==> config.mk <==
export PLATFORM = ihp-sg13g2
export DESIGN_NAME = vga_timing_generator
export DESIGN_NICKNAME = d
export VERILOG_FILES = /design/src/rtl/vga_timing_generator.sv
export SDC_FILE = /design/constraint.sdc
export NUM_CORES = 1
export LEC_CHECK = 0
export BUFFER_PORTS_ARGS = -buffer_cell sg13g2_buf_1
export CAP_MARGIN = 20
export CORE_MARGIN = 20
export CORE_UTILIZATION = 50
export CTS_BUF_LIST = sg13g2_buf_8
export CTS_CLUSTER_DIAMETER = 80
export DETAILED_ROUTE_END_ITERATION = 8
export GPL_TIMING_DRIVEN = 0
export PLACE_DENSITY = 0.81
export SLEW_MARGIN = 20
export SYNTH_ARGS = -nofsm -noshare
export SYNTH_HDL_FRONTEND = slang
export SYNTH_SLANG_ARGS = --single-unit
==> constraint.sdc <==
create_clock -name clk -period 1.7 [get_ports clk]
set_clock_uncertainty 0.2 [all_clocks]
set_input_delay 0.255 -clock clk [delete_from_list [all_inputs] [get_ports clk]]
set_output_delay 0.255 -clock clk [all_outputs]
set_load 0.005 [all_outputs]
==> src/rtl/vga_timing_generator.sv <==
`default_nettype none
// ============================================================================
//  Module   : vga_timing_generator
//  Purpose  : Parametrised VGA raster timing generator with pixel output
//             stage. Produces horizontal/vertical scan counters, exports the
//             current coordinate to an upstream pixel source, and re-aligns
//             that source's colour to the syncs through a PIPE_LAT-deep
//             delay line before registering the DAC/sync outputs.
//  Ports    : clk         - system clock, rising edge
//             rst_n       - asynchronous active-low reset
//             pix_en      - pixel tick; all state advances only when high
//             color       - colour for the coordinate shown PIPE_LAT ticks ago
//             x, y        - current horizontal / vertical count
//             active      - current coordinate lies in the visible area
//             line_start  - x == 0 on a pixel tick
//             frame_start - x == 0, y == 0 on a pixel tick
//             rgb         - colour to DAC, zero outside the visible area
//             hsync,vsync - sync outputs with programmable polarity
//  Revision : 1.0 - initial release
// ============================================================================
module vga_timing_generator #(
  parameter int unsigned H_ACTIVE  = 800,
  parameter int unsigned H_FRONT   = 40,
  parameter int unsigned H_SYNC    = 128,
  parameter int unsigned H_BACK    = 88,
  parameter int unsigned V_ACTIVE  = 600,
  parameter int unsigned V_FRONT   = 1,
  parameter int unsigned V_SYNC    = 4,
  parameter int unsigned V_BACK    = 23,
  parameter bit          HSYNC_POL = 1'b1,
  parameter bit          VSYNC_POL = 1'b1,
  parameter int unsigned COLOR_W   = 3,
  parameter int unsigned PIPE_LAT  = 2,
  parameter int unsigned H_W       = 11,
  parameter int unsigned V_W       = 10
) (
  input  logic               clk,
  input  logic               rst_n,
  input  logic               pix_en,
  input  logic [COLOR_W-1:0] color,
  output logic [H_W-1:0]     x,
  output logic [V_W-1:0]     y,
  output logic               active,
  output logic               line_start,
  output logic               frame_start,
  output logic [COLOR_W-1:0] rgb,
  output logic               hsync,
  output logic               vsync
);

  localparam int unsigned H_TOTAL = H_ACTIVE + H_FRONT + H_SYNC + H_BACK;
  localparam int unsigned V_TOTAL = V_ACTIVE + V_FRONT + V_SYNC + V_BACK;

  localparam logic [H_W-1:0] H_LAST     = H_W'(H_TOTAL - 1);
  localparam logic [H_W-1:0] H_ACT_END  = H_W'(H_ACTIVE);
  localparam logic [H_W-1:0] HS_BEGIN   = H_W'(H_ACTIVE + H_FRONT);
  localparam logic [H_W-1:0] HS_END     = H_W'(H_ACTIVE + H_FRONT + H_SYNC);
  localparam logic [V_W-1:0] V_LAST     = V_W'(V_TOTAL - 1);
  localparam logic [V_W-1:0] V_ACT_END  = V_W'(V_ACTIVE);
  localparam logic [V_W-1:0] VS_BEGIN   = V_W'(V_ACTIVE + V_FRONT);
  localparam logic [V_W-1:0] VS_END     = V_W'(V_ACTIVE + V_FRONT + V_SYNC);

  // --------------------------------------------------------------------------
  // Scan counters
  // --------------------------------------------------------------------------
  logic [H_W-1:0] cnt_h_q, cnt_h_d;
  logic [V_W-1:0] cnt_v_q, cnt_v_d;

  always_comb begin
    cnt_h_d = cnt_h_q;
    cnt_v_d = cnt_v_q;
    if (pix_en) begin
      if (cnt_h_q == H_LAST) begin
        cnt_h_d = '0;
        cnt_v_d = (cnt_v_q == V_LAST) ? '0 : cnt_v_q + V_W'(1);
      end else begin
        cnt_h_d = cnt_h_q + H_W'(1);
      end
    end
  end

  always_ff @(posedge clk or negedge rst_n) begin
    if (!rst_n) begin
      cnt_h_q <= '0;
      cnt_v_q <= '0;
    end else begin
      cnt_h_q <= cnt_h_d;
      cnt_v_q <= cnt_v_d;
    end
  end

  // --------------------------------------------------------------------------
  // Combinational region decode (zero latency relative to the counters)
  // --------------------------------------------------------------------------
  logic       hs_raw;
  logic       vs_raw;
  logic [2:0] dec_now;   // {active, hs_raw, vs_raw} for the current coordinate
  logic [2:0] dec_del;   // same bundle, PIPE_LAT ticks old

  assign active      = (cnt_h_q < H_ACT_END) && (cnt_v_q < V_ACT_END);
  assign hs_raw      = (cnt_h_q >= HS_BEGIN) && (cnt_h_q < HS_END);
  assign vs_raw      = (cnt_v_q >= VS_BEGIN) && (cnt_v_q < VS_END);
  assign dec_now     = {active, hs_raw, vs_raw};

  assign x           = cnt_h_q;
  assign y           = cnt_v_q;
  assign line_start  = pix_en && (cnt_h_q == '0);
  assign frame_start = line_start && (cnt_v_q == '0);

  // --------------------------------------------------------------------------
  // Delay line: matches the decode to the upstream pixel source latency so
  // that the colour arriving now belongs to the decode being retired now.
  // --------------------------------------------------------------------------
  if (PIPE_LAT > 0) begin : g_pipe
    logic [3*PIPE_LAT-1:0] pipe_q, pipe_d;
    logic [3*PIPE_LAT+2:0] pipe_shift;

    // Newest entry enters at the bottom; the top 3 bits of the shifted
    // vector are the oldest entry, i.e. the one leaving the line.
    always_comb begin
      pipe_shift = {pipe_q, dec_now};
      pipe_d     = pix_en ? pipe_shift[3*PIPE_LAT-1:0] : pipe_q;
    end

    assign dec_del = pipe_shift[3*PIPE_LAT+2 -: 3];

    // Cleared to inactive/no-sync so nothing stale leaks after a reset.
    always_ff @(posedge clk or negedge rst_n) begin
      if (!rst_n) begin
        pipe_q <= '0;
      end else begin
        pipe_q <= pipe_d;
      end
    end
  end else begin : g_no_pipe
    assign dec_del = dec_now;
  end

  // --------------------------------------------------------------------------
  // Output register
  // --------------------------------------------------------------------------
  logic [COLOR_W-1:0] rgb_q, rgb_d;
  logic               hsync_q, hsync_d;
  logic               vsync_q, vsync_d;

  always_comb begin
    rgb_d   = rgb_q;
    hsync_d = hsync_q;
    vsync_d = vsync_q;
    if (pix_en) begin
      rgb_d   = dec_del[2] ? color : '0;
      // XNOR with the polarity: asserted level equals the POL bit.
      hsync_d = ~(dec_del[1] ^ HSYNC_POL);
      vsync_d = ~(dec_del[0] ^ VSYNC_POL);
    end
  end

  always_ff @(posedge clk or negedge rst_n) begin
    if (!rst_n) begin
      rgb_q   <= '0;
      hsync_q <= ~HSYNC_POL;
      vsync_q <= ~VSYNC_POL;
    end else begin
      rgb_q   <= rgb_d;
      hsync_q <= hsync_d;
      vsync_q <= vsync_d;
    end
  end

  assign rgb   = rgb_q;
  assign hsync = hsync_q;
  assign vsync = vsync_q;

endmodule
`default_nettype wire
# Yosys cells after proc, flatten, opt, wreduce, memory -nomap -nowiden
# Cells that the tools add are included.
[word_totals]
regBits = 32
latchBits = 0
mem_bits_rw = 0
mem_bits_ro = 0
input_bits = 6
output_inout_bits = 29
word_cells = 27
memories = 0
[op_classes]
add_sub_neg = 2
multipliers = 0
div_mod_pow = 0
magnitude_cmp = 6
n_eq_ne = 2
n_shift = 0
muxes = 3
bitwise_logic = 0
n_reduce_logical = 8
[ops]
columns = ["operator", "n"]
rows = [
  ["less-than comparator 11 x 10 -> 1 bit, second input constant", 2],
  ["less-than comparator 10 bit, second input constant", 2],
  ["adder 11 x 1 -> 11 bit, second input constant", 1],
  ["equality test 11 bit, second input constant", 1],
  [">= comparator 11 x 10 -> 1 bit, second input constant", 1],
  ["logical NOT 11 bit", 1],
  ["two-way mux 11 bit", 1],
  ["adder 10 x 1 -> 10 bit, second input constant", 1],
  ["equality test 10 bit, second input constant", 1],
  [">= comparator 10 bit, second input constant", 1],
  ["logical NOT 10 bit", 1],
  ["two-way mux 10 bit", 1],
  ["logical AND 1 bit", 5],
  ["two-way mux 3 bit", 1],
  ["AND reduction 2 bit", 1],
]

# Logic depth before layout (Yosys ltp)
# Gate-level depths: netlist (run 1).
[logic_depth]
word_depth = 3
depth_mapped = 6
depth_no_buf = 5

# Worst setup path before layout (run 1)
# OpenSTA, ideal clock, no wires.
[synth_path]
path_type = "input to register"
startpoint = "input pix_en"
endpoint = "register cnt_v_q[6] (netlist: y[6])"
setup_time_ns = 0.122
arrival_time_ns = 1.197
t_required_ns = 1.378
slack_ns = 0.181
stages = 6
path_buffers = 1
cell_sequence = "buf_8 -> nand4_1 -> nor2_2 -> nand3_1 -> nor2_1 -> mux2_1"
[synth_via]
elab_chain_len = 1
[synth_rtl]
columns = ["item", "line_no", "rtl"]
rows = [
  ["start, declared", "39", "input logic pix_en,"],
  ["AND reduction 2 bit (no line)", "--", ""],
  ["end signal, assigned", "88", "cnt_v_q <= cnt_v_d;"],
  ["end, declared", "67", "logic [V_W-1:0] cnt_v_q, cnt_v_d;"],
]
# Every way passes these cells.
# A chain may end at the register's enable or synchronous reset.

# Worst setup path in the final report (run 1)
[layout_path]
startpoint = "register cnt_h_q[7] (netlist: x[7])"
endpoint = "register cnt_v_q[6] (netlist: y[6])"
[layout_via]
elab_chain_len = 2
[layout_rtl]
columns = ["item", "line_no", "rtl"]
rows = [
  ["start, declared", "66", "logic [H_W-1:0] cnt_h_q, cnt_h_d;"],
  ["start signal, assigned", "87", "cnt_h_q <= cnt_h_d;"],
  ["equality test 11 bit", "73", "if (cnt_h_q == H_LAST) begin"],
  ["AND reduction 2 bit (no line)", "--", ""],
]
# Every way passes these cells.

==> metrics.md, run 1 <==
| Metric | Value |
|---|---|
| Status | completed |
| Max-fanout violation count | 0 |
| Fin area | 3270 sq um |
| Synthesized Nets | 149 |
| Die Ht | 114 um |
| Dpl hpwl | 3.81 mm |
| CP peak stage delay | around 0.26 ns |
| Worst min path class | input pin to flip-flop |
| IO Count | 35 |
| Relative slew margins | 90.7% |
| CP Cell Sequence | nor3_1, and3_1, buf_1, nand3_1, nor2_1, mux2_1 |
| First-pass GRT wire length | 8.00 mm |
| Simple-gate share of the synthesized area | 20.6% |
| Fmax | 631 MHz |
| Synth Instances | 143 |
| Starting density of the core | 54.7% |
| Synth Flop Type | dfrbpq_1 |
| Main combinational cell family by area after synthesis | simple AND/OR/NAND/NOR gates |
| Sequential-to-total area share from yosys stat | a little under three fifths |
| Max Root-Sink Buffers | 2 |
| Synth Register Bits | 32 |
| Post-route DRC violation count | 0 |
| Layout area overhead | 18.9% |
| Vias in the first global route | between 1000 and 1500 |
| Initial antenna violation count | 0 |
| Vias per inst | 6.08 |
| Static Leak | 130 nW |
| Critical path type | flip-flop to flip-flop |
| Final hold violations | 0 |
| Tcrit/Tclk final | between 90% and 100% |
| Crit path launch type | flip-flop |
| Final Core Density | 65.0% |
| Slew Limit Fails | 0 |
| VDD IR max | 14900 uV |
| Routed WL | 4.93 mm |
| Num rows | 18 |
| Worst Tran Pin Value | 0.233 ns |
| Root Driver | buf_8 |
| Mean post-synth cell area | between 15 and 20 sq um |
| Total die area | about 13000 sq um |
| Insertion delay of the later-clocked pin in the worst-skew pair | 0.17 ns |
| Layout cell share with drive strength beyond 1 | 7.73% |
| Die X | 114 um |
| TritonCTS Buffers | 9 |
| Yosys Warn Count | 1 |
| Area of the core | 5030 sq um |
| Setup TNS | 0 ns |
| Unique masters post-synth | 24 |
| Dominant delay contributor by cell family on the critical path | simple AND/OR/NAND/NOR gates |
| Ant diodes | 0 |
| Syn Std Cell Area | 2750 sq um |
| Tap cells | 0 |
| Post-synthesis compound-gate area fraction | under 10% |
| Placement Setup Slack | -0.252 ns |
| Slowest CP cell | nand3_1 |
| Avg WL per Cell | 25.4 um |
| Post-DP Area | 3040 sq um |
| Worst-path clk slew | 0.02 ns |
| Critical path peak fanout | 8 |
| Post-synthesis mux area share | 4.62% |
| Vias after detailed routing | 1179 |
| Min Tclk post-route | 1.59 ns |
| 1st-iter DRT viols | just over 80 |
| # clock sinks | 32 |
| Drt pass-1 iters | 4 |
| Max cap viols | 0 |
| Gpl congestion | 0.503 |
| Worst setup margin | around 0.11 ns |
| WP buf/inv | 1 |
| XOR/XNOR Fraction of Synth Area | between 10% and 20% |
| Worst Path Arrival | between 1 and 1.5 ns |
| Grt ovf | 0 |
| Pwr dens | between 600 and 700 nW/um^2 |
| # setup viols final | 0 |
| RSZ-0062 raised after global routing | false |
| H-tree levels | 3 |
| CTS tree | built |
| GRT Util Overall | 5.85% |
| Port Buffers | 33 |
| R2R Setup Slk | 0.11 ns |
| Post-route ant nets | 0 |
| Crit. End Element | flip-flop |
| Fin nets | 202 |
| WP data required | 1.55 ns |
| Post-CTS Hold Buffers | 0 |
| Largest net degree at the start of global routing | 9 |
==> worst reg2reg max path, stage by stage, from the launching register on <==
cell and delay [ns]:
dfrbpq_1 0.24, nor3_1 0.16, and3_1 0.16, buf_1 0.15, nand3_1 0.26, nor2_1 0.12
mux2_1 0.17
==> registers in the layout, indices dropped and copies added (netlist names) <==
name / cells
x: 11
hsync: 1
rgb: 3
g_pipe.pipe_q: 6
vsync: 1
y: 10
==> Yosys cell counts, types with 3 or more instances <==
cell	instances	area, sq um
and4_1	3	43.5
dfrbpq_1	32	1570
inv_1	11	59.9
mux2_1	7	127
nand2_1	13	94.3
nand3_1	9	81.6
nand4_1	4	43.5
nor2_1	14	102
nor3_1	3	27.2
nor4_1	4	43.5
o21ai_1	7	63.5
xnor2_1	10	145
xor2_1	11	160
==> per-stage QoR <==
step                hold slack, ns  power [mW]  cells
finish                      0.0627        1.97    194
global placement            0.0772        1.38    176
global route                0.0541        2.05    194
CTS                         0.0551        1.99    194
detailed placement          0.0824        1.39    183
floorplan                   0.0677        1.29    143
==> path summary, 6_finish.rpt <==
kind | startpoint | endpoint | cells after the start
max in group asynchronous | rst_n | x[1] | 4
worst max register to register | x[7] | y[6] | 6
worst max-delay path | x[7] | y[6] | 6
worst min-delay path | color[1] | rgb[1] | 3
min in group asynchronous | rst_n | y[6] | 2
worst min register to register | g_pipe.pipe_q[0] | g_pipe.pipe_q[0] | 2
==> cell usage in the layout, fill, tap and decap left out, drive strengths merged, types with 2 or more instances in the layout <==
master   n
and2     2
and3     2
and4     3
buf     54
dfrbpq  32
inv     11
mux2     7
nand2   13
nand3    9
nand3b   2
nand4    4
nor2    15
nor3     4
nor4     5
o21ai    7
xnor2   10
xor2    11
==> cell type report <==
cell class                 instances  area, sq um
buffer                             3         38.1
fill                             244         1760
timing repair buffer              42          307
sequential                        32         1570
clock buffer                       9          212
multi-input combinational         97         1090
inverter                          11         61.7
==> where the power goes <==
| group | switching (mW) | internal [mW] | total [mW] |
|---|---|---|---|
| Combinational | 0.101 | 0.0958 | 0.197 |
| Sequential | 0.0679 | 1.12 | 1.19 |
| Clock | 0.195 | 0.387 | 0.582 |
==> metal layers <==
layer | wire length, um | GRT usage [%] | vias up
Metal1 | - | - | 622
Metal2 | 2770 | 15.6 | 532
Metal3 | 2070 | 8.66 | 25
Metal4 | 90 | 0 | 0
Metal5 | 0 | 0 | -
==> what timing repair did <==
| action | 4_1_cts | 5_1_grt |
|---|---|---|
| setup endpoints to repair | 5 | 1 |
| pin swaps | 1 | 0 |
| gates resized for setup | 0 | 1 |
| setup buffers | 2 | 0 |
==> cell families (layout without fill, tap and decap cells) <==
| kind of cell | Yosys count | after routing |
|---|---|---|
| AOI/OAI and AO/OA | 9 | 9 |
| muxes | 7 | 7 |
| buffers and inverters | 14 | 65 |
| xor gates and xnor gates | 21 | 21 |
| and+or+nand+nor | 60 | 60 |
| DFF | 32 | 32 |
Note: power is estimated with default switching activity, not from simulation.
==> run 2, diff against run 1 <==
ABC_AREA = 1   (was default)
PLACE_DENSITY = 0.8   (was 0.81)
==> run 2 against run 1 <==
Sequential power about the same; clock-buffer cell count unchanged; design area increased by 4.9%; global-route usage down 0.20 points; sequential share of layout area decreased by 2.2 points; power up 4.4%; core utilization is 2.1 points lower; sequential cell count unchanged; worst setup slack lost 0.0024 ns; via count increased by 11%; maximum frequency decreased by 0.15%; register-to-register slack improved by 0.29 ns; largest power group unchanged.
==> metrics.md, run 2 <==
| Metric | Value |
|---|---|
| Most frequent cells after synthesis | 32 x dfrbpq_1, 26 x nand2_1, 17 x inv_1 |
| Crit path launch type | input pin |
| Pint | 1.65 mW |
| Setup TNS | 0 ns |
| Detail Route Metal4 WL | 75 um |
| # setup viols final | 0 |
| Crit. End Element | output port |
| Synth Instances | 175 |
| FILL cells | 281 |
| Layout cell share with drive strength beyond 1 | ~10% |
| VDD IR max | 3630 uV |
| Sequential-to-total area share from yosys stat | between 50% and 60% |
| Fin nets | around 230 |
| Vias after detailed routing | 1311 |
| Mean post-synth cell area | 16.7 sq um |
| Placement Setup Slack | 0.0946 ns |
| Insertion delay of the later-clocked pin in the worst-skew pair | 0.17 ns |
| Critical path peak fanout | 8 |
| Sequential share of power | 59.4% |
| Min Tclk post-route | 1.59 ns |
| Ant diodes | 0 |
| Worst setup margin | 0.112 ns |
| Top cells by area, synth | dfrbpq_1 54%, nand2_1 6.5%, xnor2_1 6.5% |
| Fin area | about 3400 sq um |
| Layout area overhead | 17.7% |
| Vias in the first global route | 1410 |
| Most common cell after layout, fill and taps aside | buf_1 |
| Post-route DRC violation count | 0 |
| H-tree levels | 3 |
| Slew Limit Fails | 0 |
| CTS tree | built |
| Max reg flops | 11 |
| Die X | 116 um |
| Yosys top cell area share | 53.8% |
| Worst min path class | input pin to flip-flop |
| Fmax | 630 MHz |
| Vias per inst | about 5.8 |
| Max Root-Sink Buffers | 2 |
| Post-CTS sizing | 0 |
| RSZ-0062 raised after global routing | false |
| First-pass GRT wire length | 8.50 mm |
| Dpl hpwl | 4.00 mm |
| Critical path type | input pin to output port |
| Gpl congestion | 0.535 |
| Worst Tran Pin Value | 0.261 ns |
| Drt pass-1 iters | 4 |
| # clock sinks | 32 |
| Tap cells | 0 |
| Metal2 Routed Length | 2.68 mm |
| TritonCTS Buffers | 9 |
| WP data required | 1.24 ns |
| Post-route ant nets | 0 |
| Total die area | 13500 sq um |
| Initial antenna violation count | 0 |
| Largest net degree at the start of global routing | 9 |
| DR WL Metal3 | about 2.4 mm |
| Pwr dens | 599 nW/um^2 |
| Clock network power share | 28.6% |
| P_sw | ~400 uW |
| Yosys Warn Count | 1 |
| 1st-iter DRT viols | 58 |
| Final hold violations | 0 |
| Synthesized Nets | 181 |
| Synth Register Bits | 32 |
| Pwr Total | approximately 2 mW |
| Static Leak | between 100 and 150 nW |
| Syn Std Cell Area | 2910 sq um |
| WHS | 0.0608 ns |
| Status | completed |
| Port Buffers | 34 |
| GRT Util Overall | approximately 5.6% |
| Cell taking the most area after synthesis | dfrbpq_1 |
| IO Count | 35 |
| Max-fanout violation count | 0 |
| Worst-path clk slew | 0.02 ns |
| Switching share of total power | 19.9% |
| Gate power share | 12.1% |
| Post-DP Area | about 3200 sq um |
| Starting density of the core | between 50% and 60% |
| Root Driver | buf_8 |
| Avg WL per Cell | roughly 23 um |
| Tcrit/Tclk final | 93.4% |
| Setup Buffers After CTS | 0 |
| Grt ovf | 0 |
| Area of the core | 5450 sq um |
| Most numerous cell in the Yosys netlist | dfrbpq_1 |
| Num rows | 19 |
| Post-CTS Hold Buffers | 0 |
| Relative slew margins | between 80% and 90% |
| Worst Path Arrival | approximately 1.1 ns |
| Synth Flop Type | dfrbpq_1 |
| Unique masters post-synth | 24 |
| Routed WL | 5.12 mm |
| Die Ht | between 100 and 150 um |
| Highest-count cells in the layout ignoring fill and taps | 43 x buf_1, 32 x dfrbpq_1, 26 x nand2_1, 17 x inv_1 |
| Max cap viols | 0 |
run 2: cell types whose count changed after synthesis, sizes merged, moves of 4 or more:
cell	delta
nor2b	+7
nand3	+4
xor2	-8
nand2b	+5
nor4	-4
a21oi	+8
inv	+9
nand2	+14
run 2: final timing paths:
path | start | depth (start not counted) | to | slack (ns)
setup / recovery | pix_en | 7 | frame_start | 0.11
hold / removal | color[1] | 3 | rgb[1] | 0.06
setup reg to reg | x[0] | 8 | y[3] | 0.40
hold reg to reg | rgb[2] | 2 | rgb[2] | 0.09
max in group asynchronous | rst_n | 4 | g_pipe.pipe_q[2] | 0.53
min in group asynchronous | rst_n | 2 | y[4] | 0.23
run 2: metrics by stage:
| step | cells | utilization [%] |
|---|---|---|
| floorplan | 175 | - |
| global placement | 209 | 58.0 |
| detailed placement | 217 | 59.1 |
| CTS | 226 | 63.0 |
| global route | 226 | 63.0 |
| finish | 226 | 63.0 |
run 2: cells by family (layout without fill, tap and decap cells):
family                 count (synthesis)  after routing  share of synthesized area (%)
buffers and inverters                 22             73                           4.48
AO/OA/AOI/OAI                         18             18                           5.60
AND/OR/NAND/NOR                       82             82                           25.0
multiplexers                           5              5                           3.11
flip-flops                            32             32                           53.8
XOR/XNOR                              16             16                           7.97
run 2: layout make-up:
cell class                      instances  area, sq um  area share (%)
Clock buffer                            9          212            6.19
Buffer                                  2         16.3           0.476
Sequential cell                        32         1570            45.7
Multi-Input combinational cell        121         1220            35.4
Inverter                               20          114            3.33
Timing Repair Buffer                   42          305            8.88
run 2: critical path, stage by stage:
cell and delay [ns]:
buf_1 0.07, buf_2 0.10, buf_1 0.19, nand4_1 0.15, nor3_1 0.14, nor2b_1 0.14, buf_1 0.09
run 2: routing by layer:
layer	up-vias	part of all wire (%)	GRT usage [%]
Metal3	17	46	9.32
Metal4	0	1.5	0
Metal5	-	0	0
Metal1	702	-	-
Metal2	592	52	13.8
run 2: power by group through the flow:
| stage | registers (mW) | clock network (mW) | logic (mW) |
|---|---|---|---|
| final | 1.22 | 0.587 | 0.248 |
| after global routing | 1.23 | 0.626 | 0.283 |
| after CTS | 1.22 | 0.595 | 0.254 |
| after detailed placement | 1.23 | 0 | 0.256 |
| after global placement | 1.22 | 0 | 0.243 |
| after floorplan | 1.22 | 0 | 0.152 |
==> run 3, diff against run 2 <==
PLACE_DENSITY = 0.82   (was 0.8)
==> run 3 against run 2 <==
Final cell count unchanged; routed wire length down 0.23%; sequential power about the same.
==> metrics.md, run 3 (synthesis results as in run 2) <==
| Metric | Value |
|---|---|
| Max reg flops | 11 |
| Setup TNS | 0 ns |
| Most common cell after layout, fill and taps aside | buf_1 |
| GRT Util Overall | 5.58% |
| Ant diodes | 0 |
| First-pass GRT wire length | 8.40 mm |
| Highest-count cells in the layout ignoring fill and taps | 42 x buf_1, 32 x dfrbpq_1, 26 x nand2_1, 17 x inv_1 |
| Min Tclk post-route | 1.58 ns |
| Layout cell share with drive strength beyond 1 | 10.6% |
| Avg WL per Cell | 22.6 um |
| Crit. End Element | output port |
| Root Driver | buf_8 |
| Max cap viols | 0 |
| Worst Path Arrival | 1.12 ns |
| Starting density of the core | 53.5% |
| # setup viols final | 0 |
| Worst Tran Pin Value | about 0.28 ns |
| Static Leak | 142 nW |
| Gpl congestion | 0.544 |
| WP data required | 1.24 ns |
| Num rows | 19 |
| Slew Limit Fails | 0 |
| Fmax | 634 MHz |
| Dpl hpwl | slightly above 4 mm |
| Fin nets | 234 |
| Largest net degree at the start of global routing | 9 |
| Setup Buffers After CTS | 0 |
| Routed WL | 5.11 mm |
| RSZ-0062 raised after global routing | false |
| # clock sinks | 32 |
| Final Core Density | 63.0% |
| DR WL Metal3 | 2.41 mm |
| Detail Route Metal4 WL | a little under 60 um |
| Port Buffers | 34 |
| IO Count | 35 |
| Status | completed |
| Tcrit/Tclk final | between 90 and 100% |
| Max Root-Sink Buffers | 2 |
| Critical path peak fanout | 8 |
| Drt pass-1 iters | 4 |
| Worst-path clk slew | 0.02 ns |
| Relative slew margins | 89.0% |
| Post-route DRC violation count | 0 |
| Metal2 Routed Length | around 2.6 mm |
| Crit path launch type | input pin |
| Final hold violations | 0 |
| Initial antenna violation count | 0 |
| Area of the core | 5450 sq um |
| Die X | 116 um |
| H-tree levels | 3 |
| Vias per inst | 5.66 |
| Critical path type | input pin to output port |
| Worst min path class | input pin to flip-flop |
| VDD IR max | 3310 uV |
| Max-fanout violation count | 0 |
| Layout area overhead | 17.8% |
| Post-CTS Hold Buffers | 0 |
| CTS tree | built |
| Die Ht | between 100 and 150 um |
| Tap cells | 0 |
| Vias in the first global route | between 1000 and 1500 |
| 1st-iter DRT viols | 53 |
| TritonCTS Buffers | 9 |
| Pwr dens | between 500 and 600 nW/um^2 |
| Insertion delay of the later-clocked pin in the worst-skew pair | between 0.15 and 0.2 ns |
| Post-route ant nets | 0 |
| Total die area | 13500 sq um |
| Vias after detailed routing | 1280 |
| Grt ovf | 0 |
| Post-CTS sizing | 0 |
-- run 3: cell types whose count changed in the layout (fill, tap and decap cells not counted) --
cell   delta
buf_1     -1
buf_2     +1
-- run 3: worst max-delay path, stage by stage --
cell	delay, ns
buf_1	0.07
buf_2	0.09
buf_2	0.14
nand4_1	0.13
nor3_1	0.18
nor2b_1	0.16
buf_1	0.10
-- run 3: worst paths after layout --
kind / startpoint / end / slack, ns / depth (start not counted)
min in group asynchronous: rst_n / vsync / 0.21 / 2
worst max register to register: x[0] / y[3] / 0.39 / 8
worst min register to register: rgb[1] / rgb[1] / 0.09 / 2
worst max-delay path: pix_en / frame_start / 0.12 / 7
max in group asynchronous: rst_n / x[6] / 0.55 / 4
worst min-delay path: color[1] / rgb[1] / 0.06 / 3
-- run 3: area by class of cell --
class	count	area [sq um]
Multi-Input combinational cell	121	1220
Sequential cell	32	1570
Inverter	20	114
Fill cell	291	2010
Clock buffer	9	212
Buffer	2	16.3
Timing Repair Buffer	42	307
-- run 3: layer usage --
layer,share of wire (%),track usage (%),vias up
Metal1,-,-,703
Metal2,52,13.9,570
Metal3,47,9.01,7
Metal4,1.1,0,0
Metal5,0,0,-
-- run 3: metrics by stage --
step	worst slack, ns	std cells	area (sq um)	hold WS (ns)	power [mW]
after floorplan	0.490	175	2910	0.0666	1.37
after global placement	0.234	209	3160	0.0782	1.47
after detailed placement	0.0608	217	3220	0.0836	1.48
after CTS	0.0517	226	3430	0.0588	2.07
after global routing	0.0152	226	3430	0.0658	2.14
final	0.122	226	3430	0.0610	2.05
-- run 3: where the power goes --
group	total (mW)	switching, mW	internal (mW)
Clock	0.583	0.196	0.387
Sequential	1.22	0.0762	1.14
Combinational	0.250	0.132	0.117
Total	2.05	0.405	1.65
